--- src/rtl/min_max_leds_decoder.sv ---
// Recovers min/max/value settings from the observed min/max LED bar.
// Blinking LEDs are resolved by comparing the top of successive contiguous samples.
module min_max_leds_decoder #(
    parameter int unsigned VALSIZE    = 4,
    parameter int unsigned STABLE_CNT = 4
) (
    input  logic                    clk_i,
    input  logic                    rst_ni,
    input  logic [2**VALSIZE-1:0]   leds_i,
    input  logic                    leds_valid_i,
    output logic [VALSIZE-1:0]      min_o,
    output logic [VALSIZE-1:0]      max_o,
    output logic [VALSIZE-1:0]      value_o,
    output logic                    empty_o,
    output logic                    result_valid_o,
    output logic                    error_o
);

    localparam int unsigned NumLeds = 2**VALSIZE;
    localparam int unsigned CntW    = $clog2(STABLE_CNT + 1);
    localparam logic [CntW-1:0] CntStable = CntW'(STABLE_CNT);
    localparam logic [CntW-1:0] CntOne    = CntW'(1);

    typedef enum logic [0:0] {StIdle, StHave} state_e;

    state_e               state_q, state_d;
    logic [VALSIZE-1:0]   lo_q, lo_d;
    logic [VALSIZE-1:0]   hi_q, hi_d;
    logic [CntW-1:0]      cnt_q, cnt_d;
    logic [VALSIZE-1:0]   min_q, min_d;
    logic [VALSIZE-1:0]   max_q, max_d;
    logic [VALSIZE-1:0]   value_q, value_d;
    logic                 empty_q, empty_d;
    logic                 result_q, result_d;
    logic                 error_q, error_d;

    // Sample classification
    logic [VALSIZE-1:0]   lo;
    logic [VALSIZE-1:0]   hi;
    int unsigned          runs;
    logic                 is_empty;
    logic                 is_contig;
    logic                 is_bad;

    always_comb begin
        lo   = '0;
        hi   = '0;
        runs = 0;
        for (int i = NumLeds - 1; i >= 0; i--) begin
            if (leds_i[i]) lo = VALSIZE'(i);
        end
        for (int i = 0; i < NumLeds; i++) begin
            if (leds_i[i]) hi = VALSIZE'(i);
        end
        // A run starts wherever a lit LED has an unlit (or no) neighbour below it
        for (int i = 0; i < NumLeds; i++) begin
            if (leds_i[i] && (i == 0 || !leds_i[(i == 0) ? 0 : i - 1])) runs++;
        end
        is_empty  = (runs == 0);
        is_contig = (runs == 1);
        is_bad    = (runs > 1);
    end

    always_comb begin
        state_d  = state_q;
        lo_d     = lo_q;
        hi_d     = hi_q;
        cnt_d    = cnt_q;
        min_d    = min_q;
        max_d    = max_q;
        value_d  = value_q;
        empty_d  = empty_q;
        result_d = 1'b0;
        error_d  = 1'b0;

        if (leds_valid_i) begin
            if (is_empty) begin
                result_d = 1'b1;
                min_d    = '0;
                max_d    = '0;
                value_d  = '0;
                empty_d  = 1'b1;
                state_d  = StIdle;
            end else if (is_bad) begin
                error_d = 1'b1;
                state_d = StIdle;
            end else if (is_contig) begin
                unique case (state_q)
                    StIdle: begin
                        lo_d    = lo;
                        hi_d    = hi;
                        cnt_d   = CntOne;
                        state_d = StHave;
                    end
                    StHave: begin
                        if (lo != lo_q) begin
                            lo_d  = lo;
                            hi_d  = hi;
                            cnt_d = CntOne;
                        end else if (hi != hi_q) begin
                            result_d = 1'b1;
                            min_d    = lo;
                            max_d    = (hi > hi_q) ? hi : hi_q;
                            value_d  = (hi > hi_q) ? hi_q : hi;
                            empty_d  = 1'b0;
                            hi_d     = hi;
                            cnt_d    = CntOne;
                        end else if (cnt_q < CntStable) begin
                            cnt_d = cnt_q + CntOne;
                            if (cnt_d == CntStable) begin
                                result_d = 1'b1;
                                min_d    = lo;
                                max_d    = hi;
                                value_d  = hi;
                                empty_d  = 1'b0;
                            end
                        end
                    end
                    default: state_d = StIdle;
                endcase
            end
        end
    end

    always_ff @(posedge clk_i or negedge rst_ni) begin
        if (!rst_ni) begin
            state_q  <= StIdle;
            lo_q     <= '0;
            hi_q     <= '0;
            cnt_q    <= '0;
            min_q    <= '0;
            max_q    <= '0;
            value_q  <= '0;
            empty_q  <= 1'b0;
            result_q <= 1'b0;
            error_q  <= 1'b0;
        end else begin
            state_q  <= state_d;
            lo_q     <= lo_d;
            hi_q     <= hi_d;
            cnt_q    <= cnt_d;
            min_q    <= min_d;
            max_q    <= max_d;
            value_q  <= value_d;
            empty_q  <= empty_d;
            result_q <= result_d;
            error_q  <= error_d;
        end
    end

    assign min_o          = min_q;
    assign max_o          = max_q;
    assign value_o        = value_q;
    assign empty_o        = empty_q;
    assign result_valid_o = result_q;
    assign error_o        = error_q;

endmodule

--- config.mk ---
export PLATFORM = ihp-sg13g2
export DESIGN_NAME = min_max_leds_decoder
export DESIGN_NICKNAME = d
export VERILOG_FILES = /design/src/rtl/min_max_leds_decoder.sv
export SDC_FILE = /design/constraint.sdc
export NUM_CORES = 1
export LEC_CHECK = 0
export ABC_AREA = 1
export BUFFER_PORTS_ARGS = -buffer_cell sg13g2_buf_1
export CAP_MARGIN = 20
export CORE_MARGIN = 18
export CORE_UTILIZATION = 50
export DETAILED_ROUTE_END_ITERATION = 8
export PLACE_DENSITY = 0.74
export RECOVER_POWER = 50
export SETUP_SLACK_MARGIN = 0.1
export SKIP_CTS_REPAIR_TIMING = 1
export SYNTH_ARGS = -nofsm -noshare
export SYNTH_HDL_FRONTEND = slang
export SYNTH_SLANG_ARGS = --single-unit
--- constraint.sdc ---
create_clock -name clk_i -period 3.7 [get_ports clk_i]
set_input_delay 0.74 -clock clk_i [delete_from_list [all_inputs] [get_ports clk_i]]
set_output_delay 0.74 -clock clk_i [all_outputs]
set_load 0.02 [all_outputs]
--- ihp-sg13g2_excerpts/config.mk ---
# Excerpt of ihp-sg13g2/config.mk
# A value set with ?= is a default, which the design's own settings replace.
export DONT_USE_CELLS += \
sg13g2_lgcp_1 \
sg13g2_sighold \
sg13g2_slgcp_1 \
sg13g2_dfrbp_2
export CORE_MARGIN ?= 17.5
export PLACE_DENSITY ?= 0.65
export MIN_ROUTING_LAYER    ?= Metal2
export MAX_ROUTING_LAYER    ?= Metal5
--- ihp-sg13g2_excerpts/tech.lef ---
# Excerpt of ihp-sg13g2/lef/sg13g2_tech.lef
LAYER Metal1
  TYPE ROUTING ;
  DIRECTION HORIZONTAL ;
  PITCH 0.42 ;
  WIDTH 0.16 ;
END Metal1
LAYER Metal2
  TYPE ROUTING ;
  DIRECTION VERTICAL ;
  PITCH 0.48 ;
  WIDTH 0.20 ;
END Metal2
LAYER Metal3
  TYPE ROUTING ;
  DIRECTION HORIZONTAL ;
  PITCH 0.42 ;
  WIDTH 0.20 ;
END Metal3
LAYER Metal4
  TYPE ROUTING ;
  DIRECTION VERTICAL ;
  PITCH 0.48 ;
  WIDTH 0.20 ;
END Metal4
LAYER Metal5
  TYPE ROUTING ;
  DIRECTION HORIZONTAL ;
  PITCH 0.42 ;
  WIDTH 0.20 ;
END Metal5
# Excerpt of ihp-sg13g2/lef/sg13g2_stdcell.lef
SITE CoreSite
  CLASS CORE ;
  SIZE 0.48 BY 3.78 ;
END CoreSite
--- ihp-sg13g2_excerpts/setRC.tcl ---
# Excerpt of ihp-sg13g2/setRC.tcl
# Resistance in kohm and capacitance in pF, per um of wire. Final timing uses extracted values instead.
set_layer_rc -layer Metal2 -resistance 2.53519E-03 -capacitance 1.69121E-04
set_layer_rc -layer Metal3 -resistance 1.54329E-03 -capacitance 1.82832E-04
set_layer_rc -layer Metal4 -resistance 6.31424E-04 -capacitance 1.66454E-04
set_layer_rc -layer Metal5 -resistance 6.84051E-04 -capacitance 8.57431E-05
set_wire_rc -signal -resistance 2.07259E-03 -capacitance 1.73072E-04
set_wire_rc -clock -resistance 2.48603E-03 -capacitance 1.44812E-04
--- ihp-sg13g2_excerpts/cells.lib ---
/* Parts of the Liberty data used for synthesis and timing (excerpt, values as in the source).
   Cells: for some kinds of gate, the type with the most total area after synthesis of run 1. Some
   cells of the worst setup path after synthesis of run 1 are included. Delay tables are given for
   some arcs of that path, cut to the rows and columns near its slews and loads. Everything else is
   left out. */
/* ihp-sg13g2/lib/sg13g2_stdcell_typ_1p20V_25C.lib */
library (sg13g2_stdcell_typ_1p20V_25C) {
  delay_model : table_lookup;
  capacitive_load_unit (1,pf);
  leakage_power_unit : "1pW";
  time_unit : "1ns";
  voltage_unit : "1V";
  input_threshold_pct_fall : 50;
  input_threshold_pct_rise : 50;
  nom_temperature : 25;
  nom_voltage : 1.2;
  output_threshold_pct_fall : 50;
  output_threshold_pct_rise : 50;
  slew_lower_threshold_pct_fall : 20;
  slew_lower_threshold_pct_rise : 20;
  slew_upper_threshold_pct_fall : 80;
  slew_upper_threshold_pct_rise : 80;
  operating_conditions (sg13g2_stdcell_typ_1p20V_25C) {
    process : 1;
    temperature : 25;
    voltage : 1.2;
  }
  lu_table_template (TIMING_DELAY_7x7ds1) {
    variable_1 : input_net_transition;
    variable_2 : total_output_net_capacitance;
  }
  cell (sg13g2_buf_8) {
    area : 23.5872;
    pin (X) {
      direction : "output";
      function : "A";
      max_capacitance : 2.4;
      timing () {
        related_pin : "A";
        timing_sense : positive_unate;
        timing_type : combinational;
        cell_rise (TIMING_DELAY_7x7ds1) {
          index_1 ("0.0966, 0.174, 0.3294");
          index_2 ("0.001, 0.1872");
          values ( \
            "0.0936785, 0.167695", \
            "0.118276, 0.194256", \
            "0.153844, 0.234287" \
          );
        }
      }
    }
    pin (A) {
      direction : "input";
      capacitance : 0.00856578;
    }
  }
  cell (sg13g2_dfrbpq_1) {
    area : 48.9888;
    cell_leakage_power : 510.516;
    pin (Q) {
      direction : "output";
      function : "IQ";
      max_capacitance : 0.3;
    }
    pin (CLK) {
      direction : "input";
      capacitance : 0.00276968;
    }
    pin (D) {
      direction : "input";
      capacitance : 0.00141962;
    }
    pin (RESET_B) {
      direction : "input";
      capacitance : 0.00508666;
    }
    ff (IQ,IQN) {
      clear : "RESET_B'";
      clocked_on : "CLK";
      next_state : "D";
    }
  }
  cell (sg13g2_inv_1) {
    area : 5.4432;
    cell_leakage_power : 63.0032;
    pin (Y) {
      direction : "output";
      function : "!(A)";
      max_capacitance : 0.3;
    }
    pin (A) {
      direction : "input";
      capacitance : 0.00286745;
    }
  }
  cell (sg13g2_nand2_1) {
    area : 7.2576;
    cell_leakage_power : 81.2456;
    pin (Y) {
      direction : "output";
      function : "!(A*B)";
      max_capacitance : 0.3;
    }
    pin (A) {
      direction : "input";
      capacitance : 0.00288593;
    }
    pin (B) {
      direction : "input";
      capacitance : 0.00297812;
    }
  }
  cell (sg13g2_nand2_2) {
    area : 10.8864;
    pin (Y) {
      direction : "output";
      function : "!(A*B)";
      max_capacitance : 0.6;
      timing () {
        related_pin : "A";
        timing_sense : negative_unate;
        timing_type : combinational;
        cell_rise (TIMING_DELAY_7x7ds1) {
          index_1 ("0.0186, 0.0966");
          index_2 ("0.001, 0.0468, 0.078");
          values ( \
            "0.0204448, 0.0866931, 0.130066", \
            "0.0389719, 0.129352, 0.17423" \
          );
        }
        cell_fall (TIMING_DELAY_7x7ds1) {
          index_1 ("0.0186, 0.0966");
          index_2 ("0.001, 0.0468");
          values ( \
            "0.027759, 0.128487", \
            "0.0486642, 0.169885" \
          );
        }
      }
    }
    pin (A) {
      direction : "input";
      capacitance : 0.00559162;
    }
    pin (B) {
      direction : "input";
      capacitance : 0.00571313;
    }
  }
  cell (sg13g2_nand3_1) {
    area : 9.072;
    pin (Y) {
      direction : "output";
      function : "!(A*B*C)";
      max_capacitance : 0.3;
      timing () {
        related_pin : "A";
        timing_sense : negative_unate;
        timing_type : combinational;
        cell_rise (TIMING_DELAY_7x7ds1) {
          index_1 ("0.0966, 0.174");
          index_2 ("0.001, 0.0234, 0.039");
          values ( \
            "0.0492942, 0.132368, 0.176997", \
            "0.0610425, 0.166523, 0.216295" \
          );
        }
        cell_fall (TIMING_DELAY_7x7ds1) {
          index_1 ("0.0186, 0.0966, 0.174");
          index_2 ("0.001, 0.0234, 0.039");
          values ( \
            "0.0439296, 0.180243, 0.273306", \
            "0.0694206, 0.217081, 0.310674", \
            "0.0856332, 0.252329, 0.347774" \
          );
        }
      }
      timing () {
        related_pin : "B";
        timing_sense : negative_unate;
        timing_type : combinational;
        cell_rise (TIMING_DELAY_7x7ds1) {
          index_1 ("0.0186, 0.0966, 0.174");
          index_2 ("0.001, 0.0234");
          values ( \
            "0.0295372, 0.0930953", \
            "0.057047, 0.136423", \
            "0.0721303, 0.171405" \
          );
        }
      }
    }
    pin (A) {
      direction : "input";
      capacitance : 0.00287977;
    }
    pin (B) {
      direction : "input";
      capacitance : 0.00300949;
    }
    pin (C) {
      direction : "input";
      capacitance : 0.00297917;
    }
  }
  cell (sg13g2_nor2_1) {
    area : 7.2576;
    pin (Y) {
      direction : "output";
      function : "!(A+B)";
      max_capacitance : 0.3;
      timing () {
        related_pin : "A";
        timing_sense : negative_unate;
        timing_type : combinational;
        cell_fall (TIMING_DELAY_7x7ds1) {
          index_1 ("0.0186, 0.0966");
          index_2 ("0.001, 0.0234");
          values ( \
            "0.025147, 0.0766595", \
            "0.0514367, 0.123247" \
          );
        }
      }
    }
    pin (A) {
      direction : "input";
      capacitance : 0.00304068;
    }
    pin (B) {
      direction : "input";
      capacitance : 0.00291906;
    }
  }
}
======== Use of the excerpt's cells after synthesis of run 1 ========
instances and area
  cell type         number  total area (um2)
  dfrbpq_1          27      1322.7
  nand2_1           101     733.0
  nand3_1           25      226.8
  nand2_2           18      196.0
  inv_1             35      190.5
  nor2_1            16      116.1
  buf_8             2       47.2
  other types (16)  63      653.1
  total             287     3485.4

======== Slew, load and delay along the worst setup path after synthesis of run 1 ========
No wires, ideal clock.
start of the path
  path kind ............................... input port to flip-flop
  arrival at the input port ............... 0.7400 ns
arcs
  cell type  arc     edges         input slew (ns)  load capacitance (pF)  arc delay (ns)
  nor2_2     A to Y  fall to rise  0.0000           0.0118                 0.0652
  nor2_1     A to Y  rise to fall  0.0642           0.0055                 0.0532
  nand2_2    A to Y  fall to rise  0.0365           0.0089                 0.0371
  nand3_1    A to Y  rise to fall  0.0355           0.0113                 0.1131
  nand3_1    B to Y  fall to rise  0.1208           0.0031                 0.0698
  nand3_1    B to Y  rise to fall  0.0498           0.0114                 0.1283
  nand3_1    A to Y  fall to rise  0.1189           0.0091                 0.0849
  nand3_1    B to Y  rise to fall  0.0683           0.0084                 0.1162
  nand3_1    B to Y  fall to rise  0.0964           0.0116                 0.0945
  nand2_2    A to Y  rise to fall  0.0758           0.0058                 0.0554
  nor2_2     A to Y  fall to rise  0.0404           0.0345                 0.1472
  buf_8      A to X  rise to rise  0.1594           0.0296                 0.1252
  nand3_1    A to Y  rise to fall  0.0346           0.0029                 0.0607
  nand2_1    B to Y  fall to rise  0.0589           0.0014                 0.0411
end of the path
  arrival time ............................ 1.9321 ns
  required time ........................... 3.5818 ns
  path slack .............................. 1.6497 ns

==> results by group, run 1 <==
Setup path
  • CP required: 3.77 ns
  • R2R Setup Slk: 2.29 ns
  • Worst r2r path cells: 12
  • Crit path kind: in2reg
  • Worst path max stage delay: 0.18 ns
  • Worst r2r dst: cnt_q[1]
  • Cell repeated most along the worst path: nand3_1
  • CP Cell Sequence: buf_1, nor2_2, nand2_2, nand3_1, nand2_2, nand2_2, nand3_1, nand3_1, nand3_1, nand3_1, nand3_1, nor2_2, buf_1, nand2_1, nand2_1
  • Worst Setup Start Kind: primary input
  • Crit path capture type: flip-flop
  • CP max FO: 8
  • Reg2Reg Launch Point: hi_q[3]
  • CP max stage cell: nand3_1
  • WP data arrival: 2.44 ns

Power
  • Static leakage: 0.187 uW
  • Worst vdd ir: 0.00219 V
  • Pwr Density: 228 nW/um^2

GRT
  • Initial antenna violation count: 0
  • First-pass GRT wire length: 10000 um
  • GRT Util Overall: 6.14%
  • Total global routing overflow: 0
  • Vias in the first global route: 1831
  • Largest net degree at the start of global routing: 9

Drt
  • Starting DRT DRC Count: 67
  • WL Metal2: 3260 um
  • Metal4 routed WL: 47 um
  • WL Metal3: 2860 um
  • DRT Pass-1 Iters: 4
  • Routed length per placed instance: 18.7 um
  • Detailed-route wire length: 6160 um
  • DRC viols: 0
  • Antenna-violating nets left: 0
  • Via count: 1805
  • Vias per inst: 5.47

CTS
  • CTS root buf: buf_4
  • Worst-Skew Late Latency: 0.19 ns
  • Total CTS buffers: 5
  • CTS max path bufs: 2
  • CTS tree: built
  • Clock sinks: 27
  • CTS clk-pin slew, worst paths: 0.04 ns
  • H-tree level count: 2

Die
  • Area of the die: 14300 sq um
  • Core Rows: 21
  • Initial Utilization: 52.9%
  • DIE HEIGHT: 119 um
  • Top-Level Pins: 34
  • Well Taps: 0
  • Die Wd: 119 um
  • Core area: 6590 sq um

Synthesis
  • Largest area contributor in the netlist: dfrbpq_1
  • Synth area leaders: dfrbpq_1, nand2_1, nand3_1, nand2_2, inv_1
  • Synthesized flop and latch total: 27
  • Yosys warns: 1
  • Post-Syn Instances: 287
  • Mean Syn Cell Area: 12.1 sq um
  • Number of distinct library cells after synthesis: 23
  • Post-synth net total: 306
  • Post-synth top area share: 37.9%
  • Synthesized area: 3490 sq um
  • Sequential element share of the synthesized area: 37.9%

Layout
  • Fillers: 395
  • Layout Nets: 350
  • Multi-input gate area: 1880 sq um
  • Most frequent cells in the layout: nand2_1, buf_1, inv_1, dfrbpq_1, nand3_1
  • Share of cells above drive strength 1: 11.2%
  • Area Overhead vs Synth: 8.75%
  • Area occupied by registers: 1320 sq um
  • Most common cell after layout, fill and taps aside: nand2_1
  • Diode count: 0
  • Fin util: 57.5%

Place
  • Placement Setup Slack: 1.16 ns
  • Routability cong.: 0.450
  • IO buf count: 33
  • Half-perimeter wire length after placement: 5090 um

Timing
  • Worst Tran Pin Value: 0.258 ns
  • Final period util: 64.1%
  • Clk_skew: 0.00592 ns
  • Final hold vios: 0
  • Finish-stage setup viols: 0
  • Slew Limit Fails: 0
  • Tmin final: 2.37 ns
  • Pins over their fanout limit: 0
  • Slew HR: 89.7%
  • Setup ws final: 1.33 ns
  • RSZ-0062 raised after global routing: false
  • F_max: 422 MHz
  • Final setup TNS: 0 ns

Run status
  • Status: completed

Min path
  • Hold Path Class: reg2reg
  • Hold endpoint: min_o[1]
  • Worst Min Path Start: min_o[1]
  • Hold Path Depth: 2

Run
  • Total of max-cap violations: 0
## synthesized netlist by cell type, drive strengths merged
master,count
nor3,1
a21o,2
dfrbpq,27
a22oi,1
a21oi,22
nor2,23
nand2b,3
buf,4
nand3,25
o21ai,13
nand2,119
and3,1
inv,38
xnor2,4
nor2b,2
xor2,2
## critical path: cells and delay by family
| kind | cells | cell delay (ns) |
|---|---|---|
| AND/OR/NAND/NOR | 13 | 1.44 |
| buffers and inverters | 2 | 0.27 |
## logic make-up after synthesis
kind of cell | Yosys count | share of synthesized area [%]
AND/OR/NAND/NOR | 174 | 41.0
buffers and inverters | 42 | 8.12
AO/OA/AOI/OAI | 38 | 10.5
flip-flops | 27 | 37.9
XOR/XNOR | 6 | 2.50
## cell type report
type | count | share of cell area [%]
timing repair buffer | 41 | 7.85
clock buffer | 5 | 1.91
clock inverter | 1 | 0.144
multi-input combinational | 218 | 49.6
sequential | 27 | 34.9
inverter | 38 | 5.60
## registers in the layout, indices dropped and copies added, names as in the netlist
name,flops
max_o,4
result_valid_o,1
min_o,4
error_o,1
value_o,4
empty_o,1
state_q,1
hi_q,4
lo_q,4
cnt_q,3
## where the power goes
| group | switching, uW | internal [uW] | total, uW |
|---|---|---|---|
| Clock | 58.4 | 50.8 | 109 |
| Sequential | 30.0 | 496 | 526 |
| Combinational | 144 | 84.2 | 229 |
| Total | 233 | 630 | 863 |
## through the flow
| stage | total power, uW | std cells | hold slack, ns | cell area [sq um] |
|---|---|---|---|---|
| floorplan | 688 | 287 | 0.266 | 3490 |
| global placement | 753 | 324 | 0.275 | 3710 |
| detailed placement | 758 | 324 | 0.277 | 3710 |
| CTS | 866 | 330 | 0.291 | 3790 |
| global route | 911 | 330 | 0.306 | 3790 |
| finish | 863 | 330 | 0.287 | 3790 |
## metal layers
metal | GRT usage, % | share of wire (%) | up-vias
Metal5 | 0 | 0 | -
Metal4 | 0 | 0.76 | 0
Metal3 | 10.6 | 46 | 11
Metal2 | 14.3 | 53 | 790
Metal1 | - | - | 1004
## how the worst max path moves through the flow
stage	end	slack [ns]	start	depth (start not counted)
after floorplan	lo_q[3]	1.65	leds_i[0]	14
after global placement	max_o[3]	1.25	leds_i[2]	16
after detailed placement	value_o[0]	1.16	leds_i[2]	15
after CTS	value_o[0]	1.36	leds_i[2]	15
after global routing	value_o[1]	1.08	leds_i[2]	15
final	value_o[0]	1.33	leds_i[2]	15
Note: power is estimated with default switching activity, not from simulation.
==> inputs of run 2 (changes only) <==
--- a/config.mk
+++ b/config.mk
@@ -11,7 +11,7 @@
 export CORE_MARGIN = 18
 export CORE_UTILIZATION = 50
 export DETAILED_ROUTE_END_ITERATION = 8
-export PLACE_DENSITY = 0.74
+export PLACE_DENSITY = 0.77
 export RECOVER_POWER = 50
 export SETUP_SLACK_MARGIN = 0.1
 export SKIP_CTS_REPAIR_TIMING = 1
==> constraint.sdc (replaced) <==
create_clock -name clk_i -period 2 [get_ports clk_i]
set_input_delay 0.4 -clock clk_i [delete_from_list [all_inputs] [get_ports clk_i]]
set_output_delay 0.4 -clock clk_i [all_outputs]
set_load 0.02 [all_outputs]
==> run 2 against run 1 <==
Clock skew is 0.0011 ns lower. Critical path type unchanged. Utilization is 9.5 points higher. Sequential share of layout area is 4.9 points lower. Die area stayed put. Count of clock-buffer cells in the layout stayed put. Total power is 92% higher.
==> results by group, run 2 (synthesis gave the netlist of run 1 again) <==
Setup path
  • CP max FO: 8 (unchanged)
  • CP required: 2.08 ns (-1.69 ns)
  • WP buf/inv: 9 (+7)
  • CP Cell Sequence: buf_16, nor2_2, nand2_2, buf_1, buf_1, buf_1, buf_1, buf_1, buf_1, a21oi_2, xnor2_1, and3_1, nand3_1, buf_4, nor2_1, a21oi_1, nor2_2, buf_8, nand2_2, nand2_1
  • CP max stage cell: and3_1
  • Crit path capture type: flip-flop
  • Crit path max-delay family: buffers and inverters
  • Worst path max stage delay: 0.14 ns (-0.04 ns)
  • WP data arrival: 2.00 ns (-0.44 ns)
  • Crit path kind: in2reg
  • Cell repeated most along the worst path: buf_1
  • Worst Setup Start Kind: primary input

Die
  • DIE HEIGHT: 119 um (unchanged)
  • Core Rows: 21 (unchanged)
  • Die Wd: 119 um (unchanged)
  • Initial Utilization: 52.9% (unchanged)
  • Well Taps: 0 (unchanged)
  • Core area: 6590 sq um (unchanged)
  • Top-Level Pins: 34 (unchanged)
  • Area of the die: 14300 sq um (unchanged)

Power
  • Sequential Power Share: 58.7% (-2.2 points)
  • Switching power as a share of total power: 27.6% (+0.66 points)
  • Static leakage: 0.160 uW (-14%)
  • Pint: 1200 uW (+91%)
  • Worst vdd ir: 0.00387 V (+77%)
  • Clock Power Share: 12.3% (-0.4 points)
  • Pwr Density: 376 nW/um^2 (+65%)
  • Psw: 459 uW (+97%)
  • Part of the power in combinational logic: 29.0% (+2.5 points)

CTS
  • H-tree level count: 2 (unchanged)
  • CTS tree: built
  • Clock sinks: 27 (unchanged)
  • CTS clk-pin slew, worst paths: 0.05 ns (about the same)
  • CTS root buf: buf_4
  • Total CTS buffers: 5 (unchanged)
  • CTS max path bufs: 2 (unchanged)
  • Worst-Skew Late Latency: 0.20 ns (about the same)

Timing
  • Final setup TNS: 0 ns (unchanged)
  • F_max: 521 MHz
  • Clk_skew: 0.00486 ns (-0.00106 ns)
  • Slew HR: 91.1% (+1.4 points)
  • RSZ-0062 raised after global routing: true
  • Final period util: 96.0%
  • Pins over their fanout limit: 0 (unchanged)
  • Final hold vios: 0 (unchanged)
  • Finish-stage setup viols: 0 (unchanged)
  • Slew Limit Fails: 0 (unchanged)
  • Worst Tran Pin Value: 0.222 ns (-0.0362 ns)
  • Tmin final: 1.92 ns

GRT
  • First-pass GRT wire length: 10400 um (+3.7%)
  • Total global routing overflow: 0 (unchanged)
  • Largest net degree at the start of global routing: 9 (unchanged)
  • Initial antenna violation count: 0 (unchanged)
  • GRT Util Overall: 6.39% (+0.25 points)
  • Vias in the first global route: 1874 (+2.3%)

Layout
  • Most common cell after layout, fill and taps aside: nand2_1
  • Fillers: 340 (-14%)
  • Layout Nets: 402 (+15%)
  • Most frequent cells in the layout: nand2_1, buf_1, inv_1, nand2_2, dfrbpq_1
  • Diode count: 0 (unchanged)
  • Finished Layout Cells: 382 (+16%)
  • Share of cells above drive strength 1: 18.3% (+7.1 points)
  • Area Overhead vs Synth: 26.7%

Drt
  • Via count: 2059 (+14%)
  • Detailed-route wire length: 7060 um (+15%)
  • Antenna-violating nets left: 0 (unchanged)
  • Starting DRT DRC Count: 63 (-6.0%)
  • DRT Pass-1 Iters: 4 (unchanged)
  • Vias per inst: 5.39 (-1.5%)
  • DRC viols: 0 (unchanged)
  • Routed length per placed instance: 18.5 um (-1.0%)

Place
  • Half-perimeter wire length after placement: 5380 um (+5.7%)
  • IO buf count: 33 (unchanged)
  • DP Cell Count: 344 (+6.2%)
  • Routability cong.: 0.455 (+1.2%)

Run status
  • Status: completed

Run
  • Total of max-cap violations: 0 (unchanged)

Min path
  • Hold Path Class: reg2reg
==> run 2: cell type report <==
| type | count | area [sq um] | area share, % |
|---|---|---|---|
| flip-flops and latches | 27 | 1320 | 30.0 |
| repair buffers | 93 | 865 | 19.6 |
| multi-input cells | 218 | 1940 | 43.9 |
| inverters | 38 | 212 | 4.81 |
| clock inverters | 1 | 5.44 | 0.123 |
| clock buffers | 5 | 72.6 | 1.64 |
==> run 2: power by group through the flow <==
stage               clock network, uW  logic (uW)  registers [uW]
floorplan                           0         264            1010
global placement                    0         416             978
detailed placement                  0         431             982
CTS                               210         432             972
global route                      228         538             986
finish                            204         481             975
==> run 2: through the flow <==
step	cell area, sq um	utilization, %	total power, uW	hold WS (ns)	setup WS (ns)
2_1_floorplan	3490	-	1270	0.266	0.290
5_1_grt	4420	67.0	1750	0.306	-0.0209
6_report	4420	67.0	1660	0.288	0.0797
3_3_place_gp	3880	58.9	1390	0.274	0.0627
4_1_cts	3960	60.1	1610	0.291	0.205
3_5_place_dp	3880	58.9	1410	0.278	-0.00260
==> run 2: worst paths after layout <==
check / slack [ns] / end / startpoint / depth (start not counted)
max in group asynchronous: 1.08 / lo_q[1] / rst_ni / 3
max: 0.08 / max_o[2] / leds_i[1] / 20
min in group asynchronous: 0.42 / max_o[1] / rst_ni / 1
min reg2reg: 0.29 / value_o[1] / value_o[1] / 2
min: 0.29 / value_o[1] / value_o[1] / 2
max reg2reg: 0.64 / max_o[2] / hi_q[3] / 14
==> run 2: worst reg2reg max path: stages (launching register included) <==
cell and delay, ns:
dfrbpq_1 0.19, inv_1 0.06, nor2_1 0.10, inv_1 0.05, a22oi_1 0.12, nand2_1 0.09
nor2_1 0.08, nand2b_2 0.09, nor2_2 0.08, nor2_1 0.05, a21oi_1 0.09, nor2_2 0.08
buf_8 0.09, nand2_2 0.03, nand2_1 0.06
==> run 2: metal layers <==
layer   wire length [um]  part of all wire, %  vias to the layer above  GRT usage (%)
Metal5                 0                    0                        -              0
Metal4               239                  3.4                        0              0
Metal3              2960                   42                       48           10.3
Metal2              3860                   55                      897           15.9
Metal1                 -                    -                     1114              -
==> inputs of run 3 (changes only) <==
--- a/config.mk
+++ b/config.mk
@@ -6,12 +6,12 @@
 export NUM_CORES = 1
 export LEC_CHECK = 0
 export ABC_AREA = 1
-export BUFFER_PORTS_ARGS = -buffer_cell sg13g2_buf_1
 export CAP_MARGIN = 20
 export CORE_MARGIN = 18
 export CORE_UTILIZATION = 50
 export DETAILED_ROUTE_END_ITERATION = 8
-export PLACE_DENSITY = 0.77
+export DONT_BUFFER_PORTS = 1
+export PLACE_DENSITY = 0.71
 export RECOVER_POWER = 50
 export SETUP_SLACK_MARGIN = 0.1
 export SKIP_CTS_REPAIR_TIMING = 1
==> run 3 against run 2 <==
Cell area down 17%. Critical path depth down 2. Combinational power down 32%. Register-to-register slack about the same. Die area unchanged. Sequential power up 5%. Total power down 6.5%. Sequential share of layout area up 6.3 points. Setup slack better by 0.13 ns. Clock skew up 0.0053 ns.
==> results by group, run 3 (synthesis gave the netlist of run 1 again) <==
Timing
  • Final period util: 89.3% (-6.7 points)
  • RSZ-0062 raised after global routing: true
  • Clk_skew: 0.0102 ns (+0.00535 ns)
  • Slew HR: 91.5% (+0.33 points)
  • Final hold vios: 0 (unchanged)
  • Worst Tran Pin Value: 0.214 ns (-0.00836 ns)
  • Hold WS: 0.300 ns (+0.0119 ns)
  • F_max: 560 MHz (+7.5%)
  • Tmin final: 1.79 ns (-0.134 ns)
  • Slew Limit Fails: 0 (unchanged)
  • Pins over their fanout limit: 0 (unchanged)
  • Final setup TNS: 0 ns (unchanged)
  • Finish-stage setup viols: 0 (unchanged)

Layout
  • Layout Nets: 325 (-19%)
  • Share of cells above drive strength 1: 14.4% (-3.9 points)
  • Fillers: 396 (+16%)
  • Area Overhead vs Synth: 4.69%
  • Area occupied by registers: 1320 sq um (unchanged)
  • Most common cell after layout, fill and taps aside: nand2_1
  • Multi-input gate area: 1880 sq um (-2.8%)
  • Fin area: 3650 sq um (-17%)
  • Most frequent cells in the layout: nand2_1, inv_1, dfrbpq_1, nand3_1, a21oi_1
  • Finished Layout Cells: 305 (-20%)
  • Diode count: 0 (unchanged)

Place
  • Routability cong.: 0.452 (-0.77%)
  • DP Cell Count: 293 (-15%)
  • Placed Area: 3510 sq um (-9.6%)
  • Half-perimeter wire length after placement: 4750 um (-12%)
  • IO buf count: 0 (-100%)

GRT
  • First-pass GRT wire length: 9830 um (-5.6%)
  • Vias in the first global route: 1716 (-8.4%)
  • GRT Util Overall: 5.92% (-0.46 points)
  • Largest net degree at the start of global routing: 28 (+19)
  • Initial antenna violation count: 0 (unchanged)
  • Total global routing overflow: 0 (unchanged)

Die
  • Core area: 6590 sq um (unchanged)
  • Well Taps: 0 (unchanged)
  • Top-Level Pins: 34 (unchanged)
  • Initial Utilization: 52.9% (unchanged)
  • Area of the die: 14300 sq um (unchanged)
  • DIE HEIGHT: 119 um (unchanged)
  • Core Rows: 21 (unchanged)
  • Die Wd: 119 um (unchanged)

Drt
  • DRC viols: 0 (unchanged)
  • WL Metal2: 3160 um (-18%)
  • WL Metal3: 2660 um (-10%)
  • Routed length per placed instance: 19.2 um (+4.0%)
  • Metal4 routed WL: 39 um (-84%)
  • Starting DRT DRC Count: 70 (+11%)
  • Detailed-route wire length: 5860 um (-17%)
  • Vias per inst: 5.56 (+3.2%)
  • Via count: 1697 (-18%)
  • Antenna-violating nets left: 0 (unchanged)
  • DRT Pass-1 Iters: 4 (unchanged)

Setup path
  • CP max FO: 7 (-1)
  • Worst Setup Start Kind: primary input
  • R2R Setup Slk: 0.64 ns (about the same)
  • CP required: 2.07 ns (about the same)
  • Crit path kind: in2reg
  • Crit path capture type: flip-flop
  • WP data arrival: 1.86 ns (-0.14 ns)

Run status
  • Status: completed

Run
  • Total of max-cap violations: 0 (unchanged)

Power
  • Tot Pwr: 1550 uW (-6.5%)
  • Pwr Density: 426 nW/um^2 (+13%)
  • Worst vdd ir: 0.00333 V (-14%)
  • Static leakage: 0.196 uW (+22%)

CTS
  • CTS clk-pin slew, worst paths: 0.05 ns (about the same)
  • Total CTS buffers: 5 (unchanged)
  • Clock sinks: 27 (unchanged)
  • CTS max path bufs: 2 (unchanged)
  • CTS tree: built
  • CTS root buf: buf_4
  • Worst-Skew Late Latency: 0.19 ns (about the same)
  • H-tree level count: 2 (unchanged)

Min path
  • Hold Path Class: in2async
==> run 3: layout make-up <==
class / instances / share of cell area (%)
multi-input combinational: 218 / 51.6
sequential: 27 / 36.3
inverter: 38 / 5.82
timing repair buffer: 16 / 4.18
clock buffer: 5 / 1.99
clock inverter: 1 / 0.149
==> run 3: worst max-delay path, stage by stage <==
cell and delay, ns:
nor2_2 0.08, nor2_1 0.06, nand2_2 0.04, nand3_1 0.13, nand3_1 0.08, nand3_1 0.17
nand2_1 0.08, nand2_2 0.06, nand3_1 0.07, buf_1 0.09, nand2_2 0.07, nand2_2 0.05
nand2_1 0.07, nor2_2 0.12, buf_4 0.14, nand2_2 0.06, nand2_1 0.04, nand2_1 0.04
==> run 3: worst paths after layout <==
check,from,end,depth (start not counted)
setup reg to reg,hi_q[3],value_o[1],14
setup / recovery,leds_i[0],lo_q[1],18
min in group clk_i,hi_q[3],hi_q[3],2
max in group asynchronous,rst_ni,lo_q[1],0
hold reg to reg,hi_q[3],hi_q[3],2
hold / removal,rst_ni,lo_q[2],0
==> run 3: where the power goes <==
part	internal (uW)	total [uW]	switching, uW
sequential	918	1020	103
clock	94.0	203	109
combinational	133	329	195
==> run 3: through the flow <==
| stage | worst slack (ns) | utilization (%) |
|---|---|---|
| 6_report | 0.214 | 55.4 |
| 3_3_place_gp | 0.0417 | 53.2 |
| 3_5_place_dp | 0.0318 | 53.2 |
| 5_1_grt | 0.0708 | 55.4 |
| 4_1_cts | 0.221 | 54.4 |
| 2_1_floorplan | 0.290 | - |
==> run 3: routing by layer <==
layer   global-route usage, %  vias up  share of wire (%)
Metal5                      0        -                  0
Metal2                   14.2      737                 54
Metal4                      0        0               0.67
Metal1                      -      952                  -
Metal3                   9.97        8                 45
